### src/rtl/ahb_cfg_seq.sv
// ============================================================================
// Module   : ahb_cfg_seq
// Summary  : AHB-Lite master that runs queued write/read/poll commands
//            against the tdm register port, one single transfer at a time.
// Revision : 1.0
// ============================================================================
`default_nettype none

module ahb_cfg_seq #(
    parameter int FIFO_ADDR = 2,
    parameter int TIMEOUT   = 64,
    parameter int POLL_MAX  = 16
) (
    input  logic        hclk,
    input  logic        hresetn,
    input  logic        cmd_valid,
    output logic        cmd_ready,
    input  logic [1:0]  cmd_op,
    input  logic [31:0] cmd_addr,
    input  logic [31:0] cmd_data,
    input  logic [31:0] cmd_mask,
    output logic        rsp_valid,
    output logic [31:0] rsp_rdata,
    output logic [1:0]  rsp_status,
    output logic        busy,
    output logic        hsel,
    output logic [1:0]  htrans,
    output logic [31:0] haddr,
    output logic        hwrite,
    output logic [2:0]  hsize,
    output logic [2:0]  hburst,
    output logic        hmastlock,
    output logic [31:0] hwdata,
    input  logic [31:0] hrdata,
    input  logic        hready,
    input  logic [1:0]  hresp
);

    localparam int DEPTH = 1 << FIFO_ADDR;
    localparam int TW    = $clog2(TIMEOUT + 1);
    localparam int PW    = $clog2(POLL_MAX + 1);
    localparam logic [FIFO_ADDR:0] C_DEPTH = (FIFO_ADDR + 1)'(DEPTH);
    localparam logic [TW-1:0]      C_TLAST = TW'(TIMEOUT - 1);
    localparam logic [PW-1:0]      C_PLAST = PW'(POLL_MAX - 1);
    localparam logic [1:0] C_OP_WR = 2'b00, C_OP_POLL = 2'b10, C_OP_NOP = 2'b11;

    typedef enum logic [1:0] {S_IDLE = 2'd0, S_ADDR = 2'd1, S_DATA = 2'd2, S_RESP = 2'd3} state_t;

    logic [97:0]          r_mem [DEPTH];
    logic [FIFO_ADDR-1:0] r_wptr, r_rptr;
    logic [FIFO_ADDR:0]   r_count;
    state_t               r_state;
    logic [1:0]           r_op;
    logic [31:0]          r_addr, r_data, r_mask, r_rdata_w;
    logic                 r_err;
    logic [TW-1:0]        r_tcnt;
    logic [PW-1:0]        r_att;
    logic                 r_hsel, r_hwrite, r_rsp_valid;
    logic [1:0]           r_htrans, r_rsp_status;
    logic [2:0]           r_hsize;
    logic [31:0]          r_haddr, r_hwdata, r_rsp_rdata;

    logic        w_full, w_empty, w_push, w_pop;
    logic [97:0] w_head;
    logic        w_done, w_retry, w_err_any, w_match;
    logic [1:0]  w_status;
    logic [31:0] w_rdat;

    assign w_full    = (r_count == C_DEPTH);
    assign w_empty   = (r_count == '0);
    assign w_push    = cmd_valid && !w_full;
    assign w_pop     = (r_state == S_IDLE) && !w_empty;
    assign w_head    = r_mem[r_rptr];
    assign w_err_any = r_err || (hresp == 2'b01);
    assign w_match   = ((hrdata & r_mask) == (r_data & r_mask));

    always_ff @(posedge hclk) begin
        if (w_push) r_mem[r_wptr] <= {cmd_op, cmd_addr, cmd_data, cmd_mask};
    end

    always_ff @(posedge hclk or negedge hresetn) begin
        if (!hresetn) begin
            r_wptr  <= '0;
            r_rptr  <= '0;
            r_count <= '0;
        end else begin
            if (w_push) r_wptr <= r_wptr + 1'b1;
            if (w_pop)  r_rptr <= r_rptr + 1'b1;
            case ({w_push, w_pop})
                2'b10:   r_count <= r_count + 1'b1;
                2'b01:   r_count <= r_count - 1'b1;
                default: r_count <= r_count;
            endcase
        end
    end

    // Decides whether the current phase ends the command, and with what result.
    always_comb begin
        w_done   = 1'b0;
        w_retry  = 1'b0;
        w_status = 2'b00;
        w_rdat   = r_rdata_w;
        case (r_state)
            S_ADDR: begin
                if (!hready && r_tcnt == C_TLAST) begin
                    w_done   = 1'b1;
                    w_status = 2'b10;
                end
            end
            S_DATA: begin
                if (hready) begin
                    if (r_op != C_OP_WR) w_rdat = hrdata;
                    if (w_err_any) begin
                        w_done   = 1'b1;
                        w_status = 2'b01;
                    end else if (r_op != C_OP_POLL || w_match) begin
                        w_done   = 1'b1;
                    end else if (r_att == C_PLAST) begin
                        w_done   = 1'b1;
                        w_status = 2'b11;
                    end else begin
                        w_retry  = 1'b1;
                    end
                end else if (r_tcnt == C_TLAST) begin
                    w_done   = 1'b1;
                    w_status = 2'b10;
                end
            end
            default: ;
        endcase
    end

    always_ff @(posedge hclk or negedge hresetn) begin
        if (!hresetn) begin
            r_state      <= S_IDLE;
            r_op         <= 2'b00;
            r_addr       <= '0;
            r_data       <= '0;
            r_mask       <= '0;
            r_rdata_w    <= '0;
            r_err        <= 1'b0;
            r_tcnt       <= '0;
            r_att        <= '0;
            r_hsel       <= 1'b0;
            r_htrans     <= 2'b00;
            r_haddr      <= '0;
            r_hwrite     <= 1'b0;
            r_hsize      <= 3'b000;
            r_hwdata     <= '0;
            r_rsp_valid  <= 1'b0;
            r_rsp_rdata  <= '0;
            r_rsp_status <= 2'b00;
        end else begin
            r_rsp_valid <= 1'b0;
            if (w_done) begin
                r_state      <= S_RESP;
                r_rsp_valid  <= 1'b1;
                r_rsp_rdata  <= w_rdat;
                r_rsp_status <= w_status;
                r_hsel       <= 1'b0;
                r_htrans     <= 2'b00;
                r_haddr      <= '0;
                r_hwrite     <= 1'b0;
                r_hsize      <= 3'b000;
                r_hwdata     <= '0;
            end else begin
                case (r_state)
                    S_IDLE: begin
                        if (!w_empty) begin
                            {r_op, r_addr, r_data, r_mask} <= w_head;
                            r_att     <= '0;
                            r_rdata_w <= '0;
                            if (w_head[97:96] == C_OP_NOP) begin
                                r_state      <= S_RESP;
                                r_rsp_valid  <= 1'b1;
                                r_rsp_rdata  <= '0;
                                r_rsp_status <= 2'b00;
                            end else begin
                                r_state  <= S_ADDR;
                                r_tcnt   <= '0;
                                r_hsel   <= 1'b1;
                                r_htrans <= 2'b10;
                                r_haddr  <= w_head[95:64];
                                r_hwrite <= (w_head[97:96] == C_OP_WR);
                                r_hsize  <= 3'b010;
                            end
                        end
                    end
                    S_ADDR: begin
                        if (hready) begin
                            r_state  <= S_DATA;
                            r_tcnt   <= '0;
                            r_err    <= 1'b0;
                            r_hsel   <= 1'b0;
                            r_htrans <= 2'b00;
                            r_hwdata <= r_data;
                        end else begin
                            r_tcnt <= r_tcnt + TW'(1);
                        end
                    end
                    S_DATA: begin
                        if (w_retry) begin
                            // Poll mismatch: re-issue the same read.
                            r_state   <= S_ADDR;
                            r_att     <= r_att + PW'(1);
                            r_rdata_w <= hrdata;
                            r_tcnt    <= '0;
                            r_hsel    <= 1'b1;
                            r_htrans  <= 2'b10;
                        end else if (!hready) begin
                            r_tcnt <= r_tcnt + TW'(1);
                            if (hresp == 2'b01) r_err <= 1'b1;
                        end
                    end
                    default: r_state <= S_IDLE;
                endcase
            end
        end
    end

    assign cmd_ready  = !w_full;
    assign busy       = (r_state != S_IDLE) || !w_empty;
    assign rsp_valid  = r_rsp_valid;
    assign rsp_rdata  = r_rsp_rdata;
    assign rsp_status = r_rsp_status;
    assign hsel       = r_hsel;
    assign htrans     = r_htrans;
    assign haddr      = r_haddr;
    assign hwrite     = r_hwrite;
    assign hsize      = r_hsize;
    assign hburst     = 3'b000;
    assign hmastlock  = 1'b0;
    assign hwdata     = r_hwdata;

endmodule

`default_nettype wire

### config.mk
export PLATFORM = asap7
export DESIGN_NAME = ahb_cfg_seq
export DESIGN_NICKNAME = d
export VERILOG_FILES = /design/src/rtl/ahb_cfg_seq.sv
export SDC_FILE = /design/constraint.sdc
export NUM_CORES = 1
export LEC_CHECK = 0
export ABC_AREA = 1
export ABC_CLOCK_PERIOD_IN_PS = 500
export BUFFER_PORTS_ARGS = -buffer_cell BUFx2_ASAP7_75t_R
export CAP_MARGIN = 30
export CORE_MARGIN = 1.5
export CORE_UTILIZATION = 61
export CORNER = BC
export CTS_CLUSTER_SIZE = 24
export DETAILED_ROUTE_END_ITERATION = 16
export GPL_TIMING_DRIVEN = 0
export PLACE_DENSITY_LB_ADDON = 0.3
export SLEW_MARGIN = 20
export SYNTH_ARGS = -nofsm -noshare
export SYNTH_HDL_FRONTEND = slang
export SYNTH_SLANG_ARGS = --single-unit
### constraint.sdc
# times in ps, capacitances in fF
create_clock -name hclk -period 500 [get_ports hclk]
set_input_delay 50 -clock hclk [delete_from_list [all_inputs] [get_ports hclk]]
set_output_delay 50 -clock hclk [all_outputs]
set_load 3 [all_outputs]
==> out/results.tsv, run 1 <==
metric	value	unit
pwr dens	21400	nW/um2
Via density	7.41	
Area Overhead vs Synth	15.5	%
area of the multi-input gates	190	um2
gr busiest metal	M2	
port bufs	240	
VDD IR-drop max	6.23	mV
nets@finish	3953	
Power, Total	10.3	mW
WL M2	3220	um
# IOs	248	
Die ar.	850	um2
Worst Path Class, Setup	register to register	
Max-cap violations	0	
RR Endpoint	r_rdata_w[17]$_DFFE_PN0P_	
later-pin clock latency in the skew report	82	ps
GRT Overall Usage	13.7	%
DRT Pass-1 Iters	5	
critical path, cell by cell	INVx1 -> OAI21x1 -> NOR2x1 -> NOR2x1 -> NAND2x1 -> NOR2x1 -> NAND2x1 -> OAI21x1 -> OAI21x1 -> INVx4 -> NOR2x2 -> BUFx12f -> NAND2x2 -> NAND2x2	
wire length per cell	2.45	um
M4 GRT Util	3.24	%
cells on worst reg2reg path	14	
Hold Crit Class	input pin to register	
placed cells	3791	
largest net degree at the start of global routing	84	
M2 Usage GRT	30.7	%
Crit. End Element	register	
GRT overflow	0	
Initial Util	61.6	%
CP max stage cell	DFFASRHQNx1	
Warnings, synthesis	1	
Synth area leader	DFFHQNx1	
Routed WL	10000	um
Post-Layout Cell Count	4082	
Least-Margin Pin Slew	212	ps
Clock transition at path regs	15	ps
M3 routed WL	5120	um
htree depth	1	
Final ANT Viol Nets	0	
Final Hold Viols	0	
final setup fails	0	
DRC viols	0	
area of the core	677	um2
number of synthesized register bits	614	
Final TNS setup	0	ps
Fillers	3315	
# diodes	0	
Initial DRC Count	602	
Std-Cell Rows	96	
Slew Viols, Final	0	
CP required	561	ps
R2R setup slack	183	ps
Yosys top cell area share	27.4	%
sequential element share of the synthesized area	47.5	%
Slew HR	33.8	%
first-pass GRT wire length	15200	um
Yosys cell types	33	
Worst Hold Depth	3	
Mean Syn Cell Area	0.136	um2
Synth Instances	3080	
Max Freq	3160	MHz
clk sinks	614	
fin crit period	317	ps
Die Y-Extent	29.2	um
CTS tree	built	
crit path max fanout	10	
CTS Buf Count	31	
synthesized area	418	um2
register area	198	um2
Placer Congestion	0.578	
Min Hold Slack	1.52	ps
cts repair resizes	0	
vias in the first global route	27800	
Max clock buf depth	3	
Startpoint Class	register	
outcome	finished, final reports clean	
worst hold start	cmd_mask[4]	
vias	30300	
share of layout cells above drive strength 1	23.7	%
r2r startpoint	r_mask[14]$_DFFE_PN0P_	
RSZ-0062 raised after global routing	false	
root buffer cell	BUFx8	
Pleak	252	nW
worst hold path endpoint	r_mem[0][4]$_DFFE_PP_	
M4 wire length	1310	um
crit share post-route	63.3	%
main area contributors after synthesis	DFFHQNx1 27%, DFFASRHQNx1 20%, AO21x1 16%, NOR2x1 12%, OAI21x1 4.8%	
Setup Buffers After CTS	0	
Die X	29.2	um
Post-DP HPWL	7480	um
CP max stage delay	50	ps
Fin Clk Skew	12.1	ps
WP data arrival	377	ps
global-route M3 utilization	29.5	%
metrics by stage:
stage	setup WS (ps)	area [um2]	utilization, %
6_report	183	482	71.2
5_1_grt	175	482	71.2
4_1_cts	191	481	71.0
3_5_place_dp	188	453	66.9
3_3_place_gp	137	452	66.7
2_1_floorplan	236	428	-
Yosys cell counts, drive strengths merged:
library cell  count
AO32              1
XOR2             12
OR4              24
DFFASRHQN       222
AOI22            10
OA21             12
AO21            765
AOI21            73
AO221            43
OA22              1
NOR2            553
TIELO             1
AND2             37
NAND3             1
OAI21           172
AND3             41
XNOR2            20
TIEHI             1
NAND2           206
BUF             216
INV             272
OR3               1
OAI22             3
DFFHQN          392
NOR3              1
worst max-delay path: cells and delay by family (launching register included):
kind | cells | cell delay, ps
and+or+nand+nor | 8 | 105
AOI/OAI and AO/OA | 3 | 72
buffers and inverters | 3 | 57
DFF | 1 | 50
cell type report:
type	instances	area share [%]
timing repair buffer	477	7.38
multi-input combinational	1976	39.5
clock buffer	49	2.38
sequential	614	41.1
tie	229	2.08
tap	241	1.46
inverter	272	2.51
clock inverter	8	0.181
buffer	216	3.42
kinds of logic (layout without fill, tap and decap cells):
kind of cell | Yosys count | in the layout | synth area share, %
buf+inv | 488 | 1022 | 6.86
other cells | 2 | 229 | 0.0209
flops | 614 | 614 | 47.5
simple gates | 864 | 864 | 19.2
xor+xnor | 32 | 32 | 1.24
compound gates | 1080 | 1080 | 25.2
state kept, by name, summed over array words and instances (netlist names):
register / cells
rsp_rdata: 32
r_rdata_w: 32
r_count: 3
r_tcnt: 7
htrans: 1
r_state: 2
r_rptr: 2
r_err: 1
r_data: 32
r_mask: 32
r_att: 5
r_mem: 392
hwdata: 32
rsp_status: 2
hwrite: 1
r_wptr: 2
r_op: 2
hsize: 1
rsp_valid: 1
haddr: 32
layout by cell type, fill, tap and decap left out, types with 43 or more instances in the layout:
cell,count
DFFASRHQNx1,222
NOR2x1,550
AO21x1,765
AOI21x1,73
DFFHQNx1,392
AO221x1,43
TIEHIx1,222
OAI21x1,172
INVx1,258
BUFx2,685
NAND2x2,65
NAND2x1,141
what timing repair did:
| item | 4_1_cts | 5_1_grt |
|---|---|---|
| hold endpoints to repair | 582 | 37 |
| setup endpoints to repair | 0 | 0 |
| hold buffers | 212 | 22 |
where the power goes:
| group | internal, mW | switching (mW) |
|---|---|---|
| combinational | 2.24 | 2.73 |
| clock | 0.643 | 0.643 |
| sequential | 3.33 | 0.721 |
| total | 6.21 | 4.09 |
worst max path at each step:
stage | slack [ps] | end | start
after floorplan | 236 | r_rdata_w[10]$_DFFE_PN0P_ | r_data[18]$_DFFE_PN0P_
after global placement | 137 | haddr[6]$_DFFE_PN0P_ | hresetn
after detailed placement | 188 | r_rdata_w[16]$_DFFE_PN0P_ | hrdata[9]
after CTS | 191 | r_rdata_w[17]$_DFFE_PN0P_ | r_mask[14]$_DFFE_PN0P_
after global routing | 175 | haddr[26]$_DFFE_PN0P_ | r_rptr[1]$_DFFE_PN0P_
final | 183 | r_rdata_w[17]$_DFFE_PN0P_ | r_mask[14]$_DFFE_PN0P_
per-layer routing:
metal | vias up | share of wire, %
M7 | - | 0
M6 | 0 | 0
M5 | 0 | 3.5
M4 | 227 | 13
M3 | 2226 | 51
M2 | 16500 | 32
M1 | 11300 | -
No activity file was read; power rests on OpenSTA's default activity.
==> run 2: changes to the inputs <==
--- a/config.mk
+++ b/config.mk
@@ -5,12 +5,12 @@
 export SDC_FILE = /design/constraint.sdc
 export NUM_CORES = 1
 export LEC_CHECK = 0
-export ABC_AREA = 1
-export ABC_CLOCK_PERIOD_IN_PS = 500
+export ABC_AREA = 0
+export ABC_CLOCK_PERIOD_IN_PS = 325
 export BUFFER_PORTS_ARGS = -buffer_cell BUFx2_ASAP7_75t_R
 export CAP_MARGIN = 30
 export CORE_MARGIN = 1.5
-export CORE_UTILIZATION = 61
+export CORE_UTILIZATION = 60
 export CORNER = BC
 export CTS_CLUSTER_SIZE = 24
 export DETAILED_ROUTE_END_ITERATION = 16
==> constraint.sdc (replaced) <==
# times in ps, capacitances in fF
create_clock -name hclk -period 325 [get_ports hclk]
set_input_delay 32.5 -clock hclk [delete_from_list [all_inputs] [get_ports hclk]]
set_output_delay 32.5 -clock hclk [all_outputs]
set_load 3 [all_outputs]
==> run 2 against run 1 <==
  * Clock power is 57% higher
  * Count of clock-buffer cells in the layout is 1 higher
  * Cell count is 3.1% higher
  * Non-clock buffer count is 253 higher
  * Critical path type unchanged
  * Largest power group unchanged
  * Highest routed layer unchanged
==> out/results.tsv, run 2 <==
metric	value	unit
Hold Crit Class	input pin to register	
Pleak	267	nW
Yosys top cell area share	28.1	%
CP required	397	ps
RSZ-0062 raised after global routing	false	
final setup fails	0	
later-pin clock latency in the skew report	81	ps
# IOs	248	
number of synthesized register bits	614	
Worst Hold Depth	5	
ys async rst share	36.2	%
Min Hold Slack	4.19	ps
commonest non-fill, non-tap cell in the layout	BUFx2	
Largest Register	r_mem	
placed cells	3671	
Fin Clk Skew	11.0	ps
Startpoint Class	register	
pwr dens	34000	nW/um2
Std-Cell Rows	96	
Via density	7.48	
GRT Overall Usage	14.7	%
Crit. End Element	register	
worst setup margin	26.1	ps
Yosys cell types	39	
main area contributors after synthesis	DFFHQNx1 28%, DFFASRHQNx1 21%, AO21x1 11%, NOR2x1 9.8%, OA211x2 5.0%	
flip-flop count of the largest register after layout	392	
first-pass GRT wire length	15800	um
htree depth	1	
Clock transition at path regs	15	ps
outcome	finished, final reports clean	
Max clock buf depth	3	
Die ar.	843	um2
share of layout cells above drive strength 1	36.3	%
Final ANT Viol Nets	0	
Area Overhead vs Synth	20.4	%
Worst Path Class, Setup	register to register	
Mean Syn Cell Area	0.137	um2
Warnings, synthesis	1	
most frequent cells in the layout	916 x BUFx2, 525 x AO21x1, 457 x NOR2x1, 392 x DFFHQNx1, 273 x INVx1	
CTS tree	built	
Synth Instances	2961	
GRT overflow	0	
Routed WL	10500	um
wire length per cell	2.50	um
utilization after layout	72.6	%
Synth area leader	DFFHQNx1	
Max-cap violations	0	
Initial Util	60.3	%
# diodes	0	
Least-Margin Pin Slew	176	ps
Slew Viols, Final	0	
Slew HR	45.0	%
WP data arrival	371	ps
cells on worst reg2reg path	8	
Place WS	42.9	ps
Die Y-Extent	29.0	um
Power, Total	16.7	mW
Max Freq	3350	MHz
root buffer cell	BUFx8	
Initial DRC Count	779	
Fillers	3028	
Post-DP HPWL	7420	um
most frequent cell after synthesis	AO21x1	
largest net degree at the start of global routing	81	
vias in the first global route	29100	
fin crit period	299	ps
synthesized area	407	um2
Post-Layout Cell Count	4210	
Setup Buffers After CTS	0	
crit share post-route	92.0	%
Post-synth top cells	525 x AO21x1, 457 x NOR2x1, 392 x DFFHQNx1	
crit path max fanout	10	
CTS Buf Count	31	
Top FF cell, synth	DFFHQNx1	
clk sinks	614	
vias	31500	
VDD IR-drop max	11.7	mV
DRC viols	0	
nets@finish	4081	
Die X	29.0	um
sequential element share of the synthesized area	48.8	%
DRT Pass-1 Iters	5	
Final Hold Viols	0	
port bufs	240	
Placer Congestion	0.630	
area of the core	675	um2
-- run 2: power breakdown --
| part | internal (mW) | switching [mW] |
|---|---|---|
| Sequential | 5.29 | 1.10 |
| Clock | 1.03 | 0.998 |
| Combinational | 4.19 | 4.07 |
| Total | 10.5 | 6.16 |
-- run 2: through the flow --
stage	TNS, ps	cell area [um2]
3_3_place_gp	-94.7	441
3_5_place_dp	0	442
5_1_grt	0	490
4_1_cts	0	490
2_1_floorplan	0	417
6_report	0	490
-- run 2: cell type report --
cell class	instances	area, um2	area share [%]
inverter	273	11.9	2.44
multi-input combinational	1850	179	36.6
clock inverter	7	0.598	0.122
timing repair buffer	724	53.5	10.9
tie	229	10.0	2.04
buffer	222	17.0	3.48
clock buffer	50	11.9	2.44
sequential	614	198	40.5
tap	241	7.03	1.43
-- run 2: cell families after synthesis --
| kind of cell | share of synthesized area, % |
|---|---|
| XOR/XNOR | 1.65 |
| flip-flops | 48.8 |
| buffers and inverters | 7.12 |
| other | 0.0215 |
| AO/OA/AOI/OAI | 24.1 |
| AND/OR/NAND/NOR | 18.4 |
-- run 2: critical path: stages, from the launching register on --
cell         delay [ps]
DFFASRHQNx1          55
XNOR2x1              28
AO22x1               25
OR4x1                27
OR4x2                39
AOI21x1              27
AOI21x1              34
BUFx6f               26
AO21x2               20
-- run 2: worst paths after layout --
| kind | startpoint | slack, ps | endpoint |
|---|---|---|---|
| max | r_data[14]$_DFFE_PN0P_ | 26 | rsp_rdata[20]$_DFFE_PN0P_ |
| min | cmd_addr[25] | 4 | r_mem[3][89]$_DFFE_PP_ |
| max reg2reg | r_data[14]$_DFFE_PN0P_ | 26 | rsp_rdata[20]$_DFFE_PN0P_ |
| min reg2reg | r_mem[2][31]$_DFFE_PP_ | 45 | r_mask[31]$_DFFE_PN0P_ |
| max in group asynchronous | hresetn | 244 | r_mask[7]$_DFFE_PN0P_ |
| min in group asynchronous | hresetn | 8 | rsp_rdata[19]$_DFFE_PN0P_ |
-- run 2: per-layer routing --
metal / GRT usage (%) / routed length, um
M2: 32.6 / 3240
M3: 32.8 / 5470
M4: 2.72 / 1460
M5: 3.12 / 361
M6: 0 / 0
M7: 0 / 0
-- run 2: what timing repair did --
action / 4_1_cts / 5_1_grt
endpoints found under the setup margin: 0 / 0
hold buffers: 482 / 0
endpoints found under the hold margin: 544 / 0
==> run 3: changes to the inputs <==
--- a/config.mk
+++ b/config.mk
@@ -14,7 +14,6 @@
 export CORNER = BC
 export CTS_CLUSTER_SIZE = 24
 export DETAILED_ROUTE_END_ITERATION = 16
-export GPL_TIMING_DRIVEN = 0
 export PLACE_DENSITY_LB_ADDON = 0.3
 export SLEW_MARGIN = 20
 export SYNTH_ARGS = -nofsm -noshare
==> run 3 against run 2 <==
  * Wire length shrank 12%
  * First-iteration DRC count is 5.6% higher
  * Core utilization down 1.1 points
  * Critical path depth stayed put
  * Worst hold slack got worse by 1.4 ps
  * Count of clock-buffer cells in the layout increased by 2
  * Critical path type unchanged
  * Die area unchanged
  * Global-route usage fell by 1.8 points
  * Flip-flop and latch count is the same
  * Clock skew is 1.3 ps lower
  * Cell count shrank 3.6%
  * Clock power grew 3%
==> out/results.tsv, run 3 (synthesis gave the netlist of run 2 again) <==
metric	value	unit
Max-cap violations	0	
root buffer cell	BUFx8	
vias in the first global route	26700	
Die ar.	843	um2
utilization after layout	71.5	%
CP required	395	ps
pwr dens	34100	nW/um2
VDD IR-drop max	13.4	mV
Area Overhead vs Synth	18.6	%
CP Launch Point	r_count[0]$_DFFE_PN0P_	
CTS tree	built	
GRT Overall Usage	12.9	%
# IOs	248	
Die Y-Extent	29.0	um
DRC viols	0	
Slew Viols, Final	0	
Final TNS setup	0	ps
port bufs	240	
Std-Cell Rows	96	
DRT Pass-1 Iters	4	
# diodes	0	
vias	29400	
Routed WL	9230	um
largest net degree at the start of global routing	112	
share of layout cells above drive strength 1	33.9	%
GRT overflow	0	
nets@finish	3928	
Pleak	263	nW
WP data arrival	381	ps
Via density	7.25	
fin crit period	311	ps
CTS Buf Count	31	
clk sinks	614	
Die X	29.0	um
Least-Margin Pin Slew	277	ps
first-pass GRT wire length	14200	um
Max clock buf depth	3	
r2r startpoint	r_count[0]$_DFFE_PN0P_	
Fin Clk Skew	9.67	ps
Placer Congestion	0.594	
commonest non-fill, non-tap cell in the layout	BUFx2	
flip-flop count of the largest register after layout	392	
Slew HR	13.3	%
Initial Util	60.3	%
RSZ-0062 raised after global routing	false	
worst hold start	cmd_addr[12]	
crit share post-route	95.8	%
htree depth	1	
Final Hold Viols	0	
Fillers	3240	
Startpoint Class	register	
crit path max fanout	60	
Crit. End Element	register	
Clock transition at path regs	19	ps
Max Freq	3210	MHz
most frequent cells in the layout	734 x BUFx2, 524 x AO21x1, 455 x NOR2x1, 392 x DFFHQNx1, 273 x INVx1	
Worst Path Class, Setup	register to register	
final setup fails	0	
wire length per cell	2.27	um
outcome	finished, final reports clean	
Initial DRC Count	823	
Hold Crit Class	input pin to register	
Setup Buffers After CTS	0	
Largest Register	r_mem	
later-pin clock latency in the skew report	80	ps
area of the core	675	um2
Final ANT Viol Nets	0	
Post-DP HPWL	5970	um
run 3: cell count changes in the layout (fill, tap and decap cells not counted), sizes merged:
cell and change:
BUF -151, CKINVDC +1, INV -3
run 3: critical path, stage by stage (launching register included):
cell	delay, ps
DFFASRHQNx1	54
NAND2x1	21
OR2x2	19
AND2x2	27
AND3x4	40
BUFx24	32
NOR2x1	18
AO21x1	19
BUFx2	14
run 3: final timing paths:
kind	end	slack, ps	cells past startpoint
setup / recovery	r_mem[2][42]$_DFFE_PP_	14	8
hold / removal	r_mem[1][76]$_DFFE_PP_	3	5
min in group asynchronous	haddr[3]$_DFFE_PN0P_	15	5
setup reg to reg	r_mem[2][42]$_DFFE_PP_	14	8
max in group asynchronous	hwdata[1]$_DFFE_PN0P_	236	5
hold reg to reg	r_data[11]$_DFFE_PN0P_	45	1
run 3: timing repair:
item / 4_1_cts / 5_1_grt
resized for setup: 0 / 0
hold endpoints to repair: 518 / 3
hold buffers: 484 / 3
endpoints found under the setup margin: 0 / 0
run 3: layout make-up:
cell class	instances	area [um2]	share of cell area, %
Sequential cell	614	198	41.1
Multi-Input combinational cell	1850	180	37.3
Tap cell	241	7.03	1.46
Inverter	273	12.0	2.48
Timing Repair Buffer	793	61.7	12.8
Tie cell	229	10.0	2.08
Clock inverter	5	0.612	0.127
Clock buffer	52	12.8	2.66
run 3: per-stage QoR:
step | total power [mW] | setup WS (ps) | cells | cell area, um2 | hold slack, ps
floorplan | 12.9 | 77.5 | 3188 | 417 | 15.6
global placement | 13.8 | 39.3 | 3512 | 433 | 39.0
detailed placement | 13.9 | 37.8 | 3513 | 434 | 39.1
CTS | 16.3 | 28.6 | 4054 | 482 | 0.144
global route | 16.9 | 20.4 | 4057 | 483 | 0.128
finish | 16.5 | 13.7 | 4057 | 483 | 2.81
run 3: routing by layer:
layer	GRT usage, %	vias to the layer above	routed length (um)
M2	30.9	15900	3140
M4	2.84	215	1260
M1	-	11200	-
M7	0	-	0
M3	26.8	2082	4560
M5	2.32	0	280
M6	0	0	0
run 3: report_power, final:
part / switching [mW] / internal [mW] / leakage (nW)
Sequential: 1.11 / 5.29 / 86.3
Combinational: 3.79 / 4.17 / 164
Clock: 0.988 / 1.11 / 12.8
